### src/rtl/control_unit_if.sv
// Decode bus between the datapath and the main decoder: instruction fields and ALU flag in,
// every datapath select and strobe out.
interface control_unit_if;
    logic [5:0] opcode;
    logic [5:0] funct;
    logic       zero;
    logic       seu_en;
    logic       alu_src_b;
    logic [3:0] alu_op;
    logic [1:0] dw_sel;
    logic [1:0] rw_sel;
    logic       rf_wr;
    logic       dm_wr;
    logic       dm_rd;
    logic [1:0] next_pc_sel;

    modport master (
        output opcode, funct, zero,
        input  seu_en, alu_src_b, alu_op, dw_sel, rw_sel, rf_wr, dm_wr, dm_rd, next_pc_sel
    );

    modport slave (
        input  opcode, funct, zero,
        output seu_en, alu_src_b, alu_op, dw_sel, rw_sel, rf_wr, dm_wr, dm_rd, next_pc_sel
    );
endinterface

### src/rtl/control_unit.sv
// Combinational main decoder for the single-cycle MIPS subset, with a run flag that holds all
// state-changing strobes low until the first clock edge after reset.
module control_unit (
    input logic          clk,
    input logic          rst_n,
    control_unit_if.slave cu
);
    logic       run_q;
    logic       seu_en;
    logic       alu_src_b;
    logic [3:0] alu_op;
    logic [1:0] dw_sel;
    logic [1:0] rw_sel;
    logic       rf_wr;
    logic       dm_wr;
    logic       dm_rd;
    logic [1:0] next_pc_sel;

    always_ff @(posedge clk or negedge rst_n) begin
        if (!rst_n) begin
            run_q <= 1'b0;
        end else begin
            run_q <= 1'b1;
        end
    end

    always_comb begin
        seu_en      = 1'b0;
        alu_src_b   = 1'b0;
        alu_op      = 4'b0010;
        dw_sel      = 2'b00;
        rw_sel      = 2'b00;
        rf_wr       = 1'b0;
        dm_wr       = 1'b0;
        dm_rd       = 1'b0;
        next_pc_sel = 2'b00;
        unique case (cu.opcode)
            6'b000000: begin
                if (cu.funct == 6'b001000) begin
                    next_pc_sel = 2'b11;
                end else begin
                    // Only recognised ALU functs write rd; others fall back to a no-op.
                    rw_sel = 2'b01;
                    rf_wr  = 1'b1;
                    unique case (cu.funct)
                        6'b100000: alu_op = 4'b0010;
                        6'b100010: alu_op = 4'b0110;
                        6'b100100: alu_op = 4'b0000;
                        6'b100101: alu_op = 4'b0001;
                        6'b100110: alu_op = 4'b0011;
                        6'b100111: alu_op = 4'b1100;
                        6'b101010: alu_op = 4'b0111;
                        6'b000000: alu_op = 4'b1000;
                        6'b000010: alu_op = 4'b1001;
                        default: begin
                            rw_sel = 2'b00;
                            rf_wr  = 1'b0;
                        end
                    endcase
                end
            end
            6'b001000: begin seu_en = 1'b1; alu_src_b = 1'b1; rf_wr = 1'b1; end
            6'b001010: begin
                seu_en = 1'b1; alu_src_b = 1'b1; alu_op = 4'b0111; rf_wr = 1'b1;
            end
            6'b001100: begin alu_src_b = 1'b1; alu_op = 4'b0000; rf_wr = 1'b1; end
            6'b001101: begin alu_src_b = 1'b1; alu_op = 4'b0001; rf_wr = 1'b1; end
            6'b001111: begin alu_src_b = 1'b1; alu_op = 4'b1010; rf_wr = 1'b1; end
            6'b100011: begin
                seu_en = 1'b1; alu_src_b = 1'b1; dm_rd = 1'b1; dw_sel = 2'b01; rf_wr = 1'b1;
            end
            6'b101011: begin seu_en = 1'b1; alu_src_b = 1'b1; dm_wr = 1'b1; end
            6'b000100: begin
                seu_en      = 1'b1;
                alu_op      = 4'b0110;
                next_pc_sel = cu.zero ? 2'b01 : 2'b00;
            end
            6'b000101: begin
                seu_en      = 1'b1;
                alu_op      = 4'b0110;
                next_pc_sel = cu.zero ? 2'b00 : 2'b01;
            end
            6'b000010: next_pc_sel = 2'b10;
            6'b000011: begin
                next_pc_sel = 2'b10; rf_wr = 1'b1; rw_sel = 2'b10; dw_sel = 2'b10;
            end
            default: ;
        endcase
    end

    // rst_n gates directly so strobes drop in the same instant reset asserts.
    assign cu.seu_en      = seu_en;
    assign cu.alu_src_b   = alu_src_b;
    assign cu.alu_op      = alu_op;
    assign cu.dw_sel      = dw_sel;
    assign cu.rw_sel      = rw_sel;
    assign cu.rf_wr       = rf_wr & run_q & rst_n;
    assign cu.dm_wr       = dm_wr & run_q & rst_n;
    assign cu.dm_rd       = dm_rd & run_q & rst_n;
    assign cu.next_pc_sel = (run_q & rst_n) ? next_pc_sel : 2'b00;
endmodule

### src/flat_wrapper.sv
// flat-port wrapper written by rule: the top's interface ports become plain ports
module control_unit_flat 
  (clk, rst_n, cu_opcode, cu_funct, cu_zero, cu_seu_en, cu_alu_src_b, cu_alu_op, cu_dw_sel, cu_rw_sel, cu_rf_wr, cu_dm_wr, cu_dm_rd, cu_next_pc_sel);
  control_unit_if cu_i ();
  input logic clk;
  input logic rst_n;
  input wire logic [$bits(cu_i.opcode)-1:0] cu_opcode;
  input wire logic [$bits(cu_i.funct)-1:0] cu_funct;
  input wire logic [$bits(cu_i.zero)-1:0] cu_zero;
  output wire logic [$bits(cu_i.seu_en)-1:0] cu_seu_en;
  output wire logic [$bits(cu_i.alu_src_b)-1:0] cu_alu_src_b;
  output wire logic [$bits(cu_i.alu_op)-1:0] cu_alu_op;
  output wire logic [$bits(cu_i.dw_sel)-1:0] cu_dw_sel;
  output wire logic [$bits(cu_i.rw_sel)-1:0] cu_rw_sel;
  output wire logic [$bits(cu_i.rf_wr)-1:0] cu_rf_wr;
  output wire logic [$bits(cu_i.dm_wr)-1:0] cu_dm_wr;
  output wire logic [$bits(cu_i.dm_rd)-1:0] cu_dm_rd;
  output wire logic [$bits(cu_i.next_pc_sel)-1:0] cu_next_pc_sel;
  assign cu_i.opcode = cu_opcode;
  assign cu_i.funct = cu_funct;
  assign cu_i.zero = cu_zero;
  assign cu_seu_en = cu_i.seu_en;
  assign cu_alu_src_b = cu_i.alu_src_b;
  assign cu_alu_op = cu_i.alu_op;
  assign cu_dw_sel = cu_i.dw_sel;
  assign cu_rw_sel = cu_i.rw_sel;
  assign cu_rf_wr = cu_i.rf_wr;
  assign cu_dm_wr = cu_i.dm_wr;
  assign cu_dm_rd = cu_i.dm_rd;
  assign cu_next_pc_sel = cu_i.next_pc_sel;
  control_unit u_core (.clk(clk), .rst_n(rst_n), .cu(cu_i));
endmodule
### config.mk
export PLATFORM = asap7
export DESIGN_NAME = control_unit_flat
export DESIGN_NICKNAME = d
export VERILOG_FILES = /design/src/rtl/control_unit_if.sv /design/src/rtl/control_unit.sv /design/src/flat_wrapper.sv
export SDC_FILE = /design/constraint.sdc
export NUM_CORES = 1
export LEC_CHECK = 0
export BUFFER_PORTS_ARGS = -buffer_cell BUFx2_ASAP7_75t_R
export CAP_MARGIN = 20
export CORE_MARGIN = 1.2
export CORE_UTILIZATION = 30
export CORNER = WC
export DETAILED_ROUTE_END_ITERATION = 7
export PLACE_DENSITY = 0.64
export SETUP_SLACK_MARGIN = 5.0
export SYNTH_ARGS = -nofsm -noshare
export SYNTH_HDL_FRONTEND = slang
export SYNTH_SLANG_ARGS = --single-unit
### constraint.sdc
# times in ps, capacitances in fF
create_clock -name clk -period 940 [get_ports clk]
set_clock_uncertainty 15 [all_clocks]
set_input_delay 141 -clock clk [delete_from_list [all_inputs] [get_ports clk]]
set_output_delay 141 -clock clk [all_outputs]
set_load 0.5 [all_outputs]
Yosys cells after proc, flatten, opt, wreduce, memory -nomap -nowiden
Index checks and enable logic that the tools add are counted.

cells by class
  equality and inequality tests = 20
  multiplexer cells = 19
  bitwise gates (word level) = 7
  reduce and logical (&&, ||, !) cells = 8

operators with widths
  kind                                           count
  == test 6 bit, second input constant           9
  == test 6 x 4 -> 1 bit, second input constant  6
  one-hot mux 4 bit (8 select lines)             1
  one-hot mux 4 bit (6 select lines)             1
  == test 6 x 2 -> 1 bit, second input constant  3
  OR reduction 7 bit                             2
  == test 6 x 3 -> 1 bit, second input constant  2
  logical NOT 6 bit                              2
  2-to-1 mux 1 bit                               9
  OR reduction 9 bit                             1
  one-hot mux 2 bit (2 select lines)             2
  one-hot mux 2 bit (4 select lines)             1
  AND 1 bit                                      7
  2-to-1 mux 2 bit                               3
  OR reduction 6 bit                             1
  2-to-1 mux 4 bit                               1
  OR reduction 2 bit                             2
  one-hot mux 1 bit (2 select lines)             1

word-level totals
  input port bits = 15
  output and inout bits = 15
  logic and storage cells = 55
  flip-flop bits (word level) = 1

Longest topological paths before layout
Gate-level depths: netlist of the first run.

  depth after elaboration = 7
  depth in mapped cells = 7
  gate-level depth less buffers = 5

Worst setup path before layout of the first run
OpenSTA, ideal clock, no wires.

  path kind = input to output
  start point = input cu_opcode[5]
  end point = output cu_next_pc_sel[0]
  slack = 386.9 ps
  data arrival time = 397.1 ps
  stages = 6
  data required time = 784.0 ps
  path buffers = 1
  cell sequence = BUFx6f OR4x1 OR4x1 OR3x1 INVx1 OA21x2

between the ends
  cells in the longest elaborated chain, start to end = 4
  elaborated cells between the ends (all ways) = 8
  classes of those cells = 4 x eq/ne; 2 x mux; 2 x reduce/logical

RTL lines
  item                                    RTL line             source
  from (decl)                             flat_wrapper.sv:7    input wire logic [$bits(cu_i.opcode)-1:0] cu_opcode;
  == test 6 x 2 -> 1 bit                  control_unit.sv:37   unique case (cu.opcode)
  OR reduction 2 bit (no line)            -
  one-hot mux 2 bit (4 select lines) (*)  control_unit.sv:37
  2-to-1 mux 2 bit (*)                    control_unit.sv:100  assign cu.next_pc_sel = (run_q & rst_n) ? next_pc_sel : 2'b00;
  to (decl)                               flat_wrapper.sv:18   output wire logic [$bits(cu_i.next_pc_sel)-1:0] cu_next_pc_sel;

Every way passes the cells marked *; elsewhere a longest branch is shown, timed or not.

Final worst setup path of the first run
  start point = input cu_opcode[3]
  end point = output cu_next_pc_sel[0]

The elaborated chain is that of the path after synthesis.

==> impl_metrics.csv, run 1 <==
group,metric,value,unit
timing,setup_slack,329,ps
layout,top_register,"u_core.run_q",
setup_path,crit_fanout,12,
logic_synthesis,ys_ff_latch,1,
pwr,total_power,0.00000673,W
logic_synthesis,yosys.area.top_type_share,9.18,%
die,rows,19,
min_path,hold_path.class,"in2async",
setup_path,arrival,455,ps
grt,grt_usage,4.12,%
layout,finalInstanceArea,11.1,sq um
timing,tns,0,ps
logic_synthesis,synth.avg_cell_area,0.0942,sq um
place,hpwl,170,um
setup_path,cp.required,784,ps
layout,utilization,40.9,%
route,wirelength_m2,71,um
route,route.m4.wl,16,um
timing,finalHoldViolations,0,
route,ant_nets,0,
logic_synthesis,yosysMostFrequentCell,"INVx1",
die,die-area,60.0,sq um
place,place_ws,330,ps
clocking,cts_setup_buffers,0,
timing,slew_viol_final,0,
timing,timing.final.crit_period,611,ps
timing,worst_pin_slew,88.8,ps
timing,max_freq,1.64,GHz
route,dr.first_iter.drc_count,43,
timing,rsz0062_at_grt,"no",
logic_synthesis,synth.distinct_cells,28,
route,drc,0,
die,dieWidth,7.75,um
timing,finalSetupViolations,0,
logic_synthesis,synthesis.area,8.57,sq um
pwr,ir_worst_vdd,0.178,mV
route,firstDrtPassIters,2,
logic_synthesis,synthArstFlopShare,100,%
logic_synthesis,synthTopCellsByArea,"OR3x1, OA21x2, INVx1, AND3x1, OR4x1",
flow_run,maxCapViolCount,0,
pwr,power.leakage,139,nW
logic_synthesis,ys_top_cells_by_count,"INVx1, OR3x1, AND3x1, OA21x2",
route,vias_per_cell,5.79,
status,outcome,"finished clean",
grt,first_global_vias,832,
place,gp_congestion,0.456,
logic_synthesis,syn_inst,91,
route,avgRoutedWirePerCell,1.32,um
place,dpl_cell_area,11.1,sq um
layout,layout.nets,130,
grt,grt_pass1_wl,346,um
die,die_height,7.75,um
setup_path,critPathKind,"in2out",
die,io_pins,30,
clocking,cts_resized,0,
die,coreArea,27.1,sq um
setup_path,cp-end-kind,"output pin",
setup_path,critical_path.startpoint,"cu_opcode[3]",
layout,drive_gt1_share,44.2,%
layout,largest_reg_flops,1,
grt,grt_overflow,0,
pwr,p_per_area,607,nW/um^2
layout,antenna_cells,0,
route,vias,875,
logic_synthesis,ys_seq_area_share,4.42,%
layout,reg.largest.list,"u_core.run_q x1",
die,start_util,31.6,%
timing,relSlewSlack,72.2,%
place,numPortBuffers,29,
clocking,clkTransAtPathRegs,0.1,ps
grt,grt_max_degree,13,
logic_synthesis,synth_ff_type,"DFFASRHQNx1",
logic_synthesis,yosys.area.top_type,"OR3x1",
setup_path,startpoint_type,"primary input",
timing,post-route-period-util,65.0,%
route,dr_wl_m3,96,um
layout,syn2layout_area_growth,29.4,%
logic_synthesis,synth_warnings,1,
route,routed_wl,199,um
clocking,cts_hold_buf,0,
-- per-stage QoR --
step,cells,hold slack [ps]
2_1_floorplan,92,97.8
3_3_place_gp,151,117
3_5_place_dp,151,117
4_1_cts,151,117
5_1_grt,151,118
6_report,151,117
-- report_power, final --
group	switching, W	internal [W]	leakage (nW)	total [W]
combinational	0.00000307	0.00000266	137	0.00000587
clock	0	0	0	0
sequential	0.0000000145	0.000000846	2.50	0.000000863
-- layer usage --
metal	track usage [%]	vias up	part of all wire, %
M7	0	-	0
M6	0	0	0
M5	1.01	0	7.5
M4	1.19	20	8.0
M3	8.28	47	48
M2	9.41	443	36
M1	-	365	-
-- cells by family (layout without fill, tap and decap cells) --
family	Yosys count	after routing	share of synthesized area, %
and+or+nand+nor	42	42	45.9
AOI/OAI and AO/OA	22	22	29.1
other	1	2	0.510
buffers and inverters	23	44	16.3
DFF	1	1	4.42
xor gates and xnor gates	2	2	3.74
-- cells in the final DEF (no fill, tap or decap), drive strengths merged --
cell type	n
DFFASRHQN	1
BUF	29
AOI211	1
NAND2	4
OR4	5
AND3	7
AO21	4
NOR2	4
TIEHI	2
AO33	1
AO32	2
OAI21	1
OA211	2
OA21	7
AND2	6
AO221	1
OR3	9
XOR2	2
INV	15
AOI21	2
OR5	1
OAI22	1
AND4	5
OR2	1
-- worst paths after layout --
path	slack, ps	to
max in group asynchronous	780	u_core.run_q
max	329	cu_next_pc_sel[0]
min	117	u_core.run_q
min in group clk	299	cu_dm_rd
-- critical path, stage by stage --
cell	delay, ps
BUFx2	44
OR4x1	67
OR4x1	74
OR3x1	48
INVx1	19
OA21x2	34
BUFx2	25
-- area by class of cell --
class | count | area (sq um)
fillers | 171 | 16.1
multi-input cells | 66 | 6.75
repair buffers | 29 | 2.11
well taps | 38 | 1.11
inverters | 15 | 0.656
flip-flops and latches | 1 | 0.379
tie cells | 2 | 0.0875
(Power assumes the default switching activity.)
==> run 2: changes to the inputs <==
Clock period 940 ps to 580 ps, I/O delays scaled along.
==> impl_metrics.csv, run 2 (synthesis results as in run 1) <==
group,metric,value,unit
pwr,p_per_area,976,nW/um^2
grt,grt_overflow,0,
die,die-area,60.0,sq um
route,vias_per_cell,5.70,
timing,relSlewSlack,73.5,%
layout,drive_gt1_share,44.2,%
min_path,hold_path.class,"in2async",
route,drc,0,
pwr,p_seq_share,12.9,%
place,numPortBuffers,29,
setup_path,critical_path.startpoint,"cu_opcode[3]",
timing,timing.final.crit_period,501,ps
layout,layout.nets,130,
setup_path,critPathKind,"in2out",
die,die_height,7.75,um
layout,largest_reg_flops,1,
setup_path,startpoint_type,"primary input",
route,ant_nets,0,
route,wirelength_m2,68,um
setup_path,crit_fanout,12,
timing,slew_viol_final,0,
timing,tns,0,ps
status,outcome,"finished clean",
layout,top_register,"u_core.run_q",
layout,antenna_cells,0,
die,rows,19,
timing,max_freq,2.00,GHz
setup_path,cp-end-kind,"output pin",
route,dr_wl_m3,96,um
layout,syn2layout_area_growth,29.4,%
flow_run,maxCapViolCount,0,
place,dpl_cell_area,11.1,sq um
route,vias,860,
clocking,cts_resized,0,
timing,finalHoldViolations,0,
die,coreArea,27.1,sq um
layout,layout_commonest_cell,"BUFx2",
grt,grt_usage,4.05,%
pwr,combPwrFrac,87.1,%
clocking,cts_hold_buf,0,
pwr,clockPowerShare,0,%
timing,worst_pin_slew,84.8,ps
layout,finalInstanceArea,11.1,sq um
setup_path,cp.required,478,ps
die,io_pins,30,
route,avgRoutedWirePerCell,1.31,um
pwr,swShare,46.3,%
layout,final_cell_mix,"BUFx2, INVx1, OR3x1",
route,dr.first_iter.drc_count,32,
grt,grt_pass1_wl,339,um
route,firstDrtPassIters,3,
clocking,cts_setup_buffers,0,
pwr,ir_worst_vdd,0.283,mV
layout,reg.largest.list,"u_core.run_q x1",
route,route.m4.wl,21,um
place,hpwl,170,um
timing,rsz0062_at_grt,"no",
pwr,p_sw,0.00000501,W
die,dieWidth,7.75,um
pwr,internal_power,0.00000568,W
setup_path,arrival,399,ps
grt,grt_max_degree,13,
place,gp_congestion,0.456,
die,start_util,31.6,%
route,routed_wl,198,um
timing,finalSetupViolations,0,
clocking,clkTransAtPathRegs,0.1,ps
layout,n_fill_cell,159,
timing,post-route-period-util,86.4,%
pwr,power.leakage,139,nW
grt,first_global_vias,830,
run 2: path summary, 6_finish.rpt:
kind                                     end
setup / recovery           cu_next_pc_sel[0]
hold / removal                  u_core.run_q
max in group asynchronous       u_core.run_q
min in group clk                   cu_seu_en
run 2: metrics by stage:
| step | std cells | hold WS, ps | power [W] | util (%) | worst slack, ps |
|---|---|---|---|---|---|
| floorplan | 92 | 43.8 | 0.00000867 | - | 135 |
| global placement | 151 | 63.2 | 0.0000108 | 40.9 | 82.7 |
| detailed placement | 151 | 63.3 | 0.0000108 | 40.9 | 79.3 |
| CTS | 151 | 63.4 | 0.0000108 | 40.9 | 78.2 |
| global route | 151 | 63.8 | 0.0000114 | 40.9 | 67.5 |
| finish | 151 | 63.2 | 0.0000108 | 40.9 | 78.9 |
run 2: area by class of cell:
type	count	area (sq um)	share of cell area, %
multi-input cells	66	6.75	60.8
repair buffers	29	2.11	19.1
well taps	38	1.11	9.99
inverters	15	0.656	5.91
flip-flops and latches	1	0.379	3.42
tie cells	2	0.0875	0.788
run 2: power groups by stage:
stage          sequential [W]  combinational (W)  clock, W
6_report           0.00000140         0.00000943         0
5_1_grt            0.00000140          0.0000100         0
4_1_cts            0.00000140         0.00000942         0
3_5_place_dp       0.00000140         0.00000940         0
3_3_place_gp       0.00000140         0.00000938         0
2_1_floorplan      0.00000139         0.00000728         0
run 2: metal layers:
| layer | GRT usage [%] | vias up | part of all wire [%] |
|---|---|---|---|
| M7 | 0 | - | 0 |
| M6 | 0 | 0 | 0 |
| M5 | 1.01 | 0 | 5.6 |
| M4 | 1.33 | 20 | 11 |
| M3 | 8.23 | 47 | 48 |
| M2 | 8.98 | 428 | 34 |
| M1 | - | 365 | - |
run 2: critical path: stages:
cell and delay (ps):
BUFx2 45, OR4x1 67, OR4x1 74, OR3x1 48
INVx1 18, OA21x2 33, BUFx2 25
==> run 3: changes to the inputs <==
Settings changed: ABC_AREA set to 1, PLACE_DENSITY 0.64 to 0.62.
==> impl_metrics.csv, run 3 <==
group,metric,value,unit
logic_synthesis,yosys.area.top_type,"NAND3x2",
timing,tns,0,ps
setup_path,cp-end-kind,"output pin",
layout,top_register,"u_core.run_q",
setup_path,critPathKind,"in2out",
place,dpl_cell_area,13.7,sq um
logic_synthesis,synth_warnings,1,
timing,rsz0062_at_grt,"no",
die,die_height,8.29,um
timing,finalSetupViolations,0,
route,dr.first_iter.drc_count,6,
pwr,combPwrFrac,87.9,%
grt,first_global_vias,832,
pwr,clockPowerShare,0,%
route,firstDrtPassIters,2,
pwr,p_seq_share,12.1,%
pwr,swShare,53.4,%
logic_synthesis,syn_inst,95,
route,route.m4.wl,24,um
route,dr_wl_m3,97,um
layout,n_fill_cell,178,
setup_path,arrival,327,ps
clocking,clkTransAtPathRegs,0.1,ps
die,io_pins,30,
pwr,ir_worst_vdd,0.454,mV
place,hpwl,199,um
layout,utilization,41.5,%
status,outcome,"finished clean",
route,routed_wl,200,um
logic_synthesis,synth.avg_cell_area,0.110,sq um
layout,largest_reg_flops,1,
timing,timing.final.crit_period,429,ps
place,numPortBuffers,29,
setup_path,crit_fanout,5,
pwr,internal_power,0.00000519,W
timing,max_freq,2.33,GHz
pwr,power.leakage,168,nW
grt,grt_usage,3.62,%
layout,finalInstanceArea,13.7,sq um
logic_synthesis,yosys.area.top_type_share,11.2,%
layout,layout.nets,141,
logic_synthesis,ys_ff_latch,1,
grt,grt_pass1_wl,342,um
layout,drive_gt1_share,48.4,%
timing,post-route-period-util,73.9,%
route,wirelength_m2,72,um
route,vias,804,
timing,slew_viol_final,0,
clocking,cts_hold_buf,0,
logic_synthesis,synth.distinct_cells,25,
die,coreArea,33.1,sq um
layout,final_cell_mix,"BUFx2, NOR2x1, INVx1",
logic_synthesis,ys_top_cells_by_count,"INVx1, NOR2x1, NAND2x1",
route,drc,0,
timing,finalHoldViolations,0,
logic_synthesis,synthArstFlopShare,100,%
die,dieWidth,8.29,um
timing,worst_pin_slew,67.9,ps
die,rows,21,
logic_synthesis,synth_ff_type,"DFFASRHQNx1",
logic_synthesis,synthesis.area,10.4,sq um
place,gp_congestion,0.456,
clocking,cts_setup_buffers,0,
pwr,p_per_area,839,nW/um^2
logic_synthesis,ys_seq_area_share,3.64,%
route,ant_nets,0,
logic_synthesis,synthTopCellsByArea,"NAND3x2, NOR2x1, NAND2x1, NAND3x1, NOR2x2",
grt,grt_overflow,0,
route,vias_per_cell,4.84,
layout,reg.largest.list,"u_core.run_q x1",
min_path,hold_path.class,"in2async",
setup_path,startpoint_type,"primary input",
flow_run,maxCapViolCount,0,
timing,relSlewSlack,78.8,%
layout,syn2layout_area_growth,31.8,%
layout,antenna_cells,0,
layout,layout_commonest_cell,"BUFx2",
pwr,p_sw,0.00000615,W
clocking,cts_resized,0,
die,die-area,68.7,sq um
die,start_util,31.5,%
setup_path,cp.required,478,ps
grt,grt_max_degree,7,
route,avgRoutedWirePerCell,1.20,um
route,highest_layer,"M5",
run 3: cell types whose count changed in the layout (fill, tap and decap cells not counted), sizes merged, moves of 6 or more:
cell | previous run | this run
NAND3 | 0 | 10
NOR2 | 4 | 18
OR3 | 9 | 3
OA21 | 7 | 1
NAND2 | 4 | 13
run 3: worst max-delay path, cell delays in order:
cell     delay (ps)
BUFx2            40
NOR2x2           39
AND2x4           42
NAND2x1          24
OAI21x1          23
NOR2x1           22
AOI21x1          17
BUFx2            31
run 3: worst paths after layout:
check	cells after the start	from	end	slack (ps)
max in group asynchronous	1	rst_n	u_core.run_q	474
min in group clk	5	u_core.run_q	cu_next_pc_sel[0]	237
hold / removal	1	rst_n	u_core.run_q	64
setup / recovery	8	cu_opcode[3]	cu_rf_wr	151
run 3: power groups by stage:
stage                     combinational, W  sequential (W)  clock [W]
final                            0.0000101      0.00000140          0
after detailed placement         0.0000102      0.00000140          0
after global routing             0.0000107      0.00000140          0
after global placement           0.0000101      0.00000140          0
after floorplan                 0.00000667      0.00000139          0
after CTS                        0.0000102      0.00000140          0
run 3: stage by stage:
step	power (W)	setup WS (ps)	std cells	hold slack, ps
after CTS	0.0000116	149	166	63.6
after detailed placement	0.0000116	149	166	63.6
after global routing	0.0000121	140	166	64.4
after global placement	0.0000115	151	166	63.4
final	0.0000115	151	166	63.5
after floorplan	0.00000806	237	96	43.8
run 3: logic make-up (layout without fill, tap and decap cells):
group           Yosys count  in the layout  synth area share [%]
compound gates           16             16                  17.6
simple gates             59             59                  69.6
buf+inv                  18             46                  8.68
flops                     1              1                  3.64
other cells               1              2                 0.420
run 3: final cells by class:
cell class / instances / area [sq um] / share of cell area (%)
multi-input cells: 75 / 9.08 / 66.2
tie cells: 2 / 0.0875 / 0.638
well taps: 42 / 1.22 / 8.93
inverters: 17 / 0.831 / 6.06
flip-flops and latches: 1 / 0.379 / 2.76
repair buffers: 29 / 2.11 / 15.4
run 3: layer usage:
metal / vias up / track usage (%)
M6: 0 / 0
M1: 354 / -
M5: 0 / 0.376
M7: - / 0
M4: 9 / 1.15
M3: 36 / 8.27
M2: 405 / 7.56
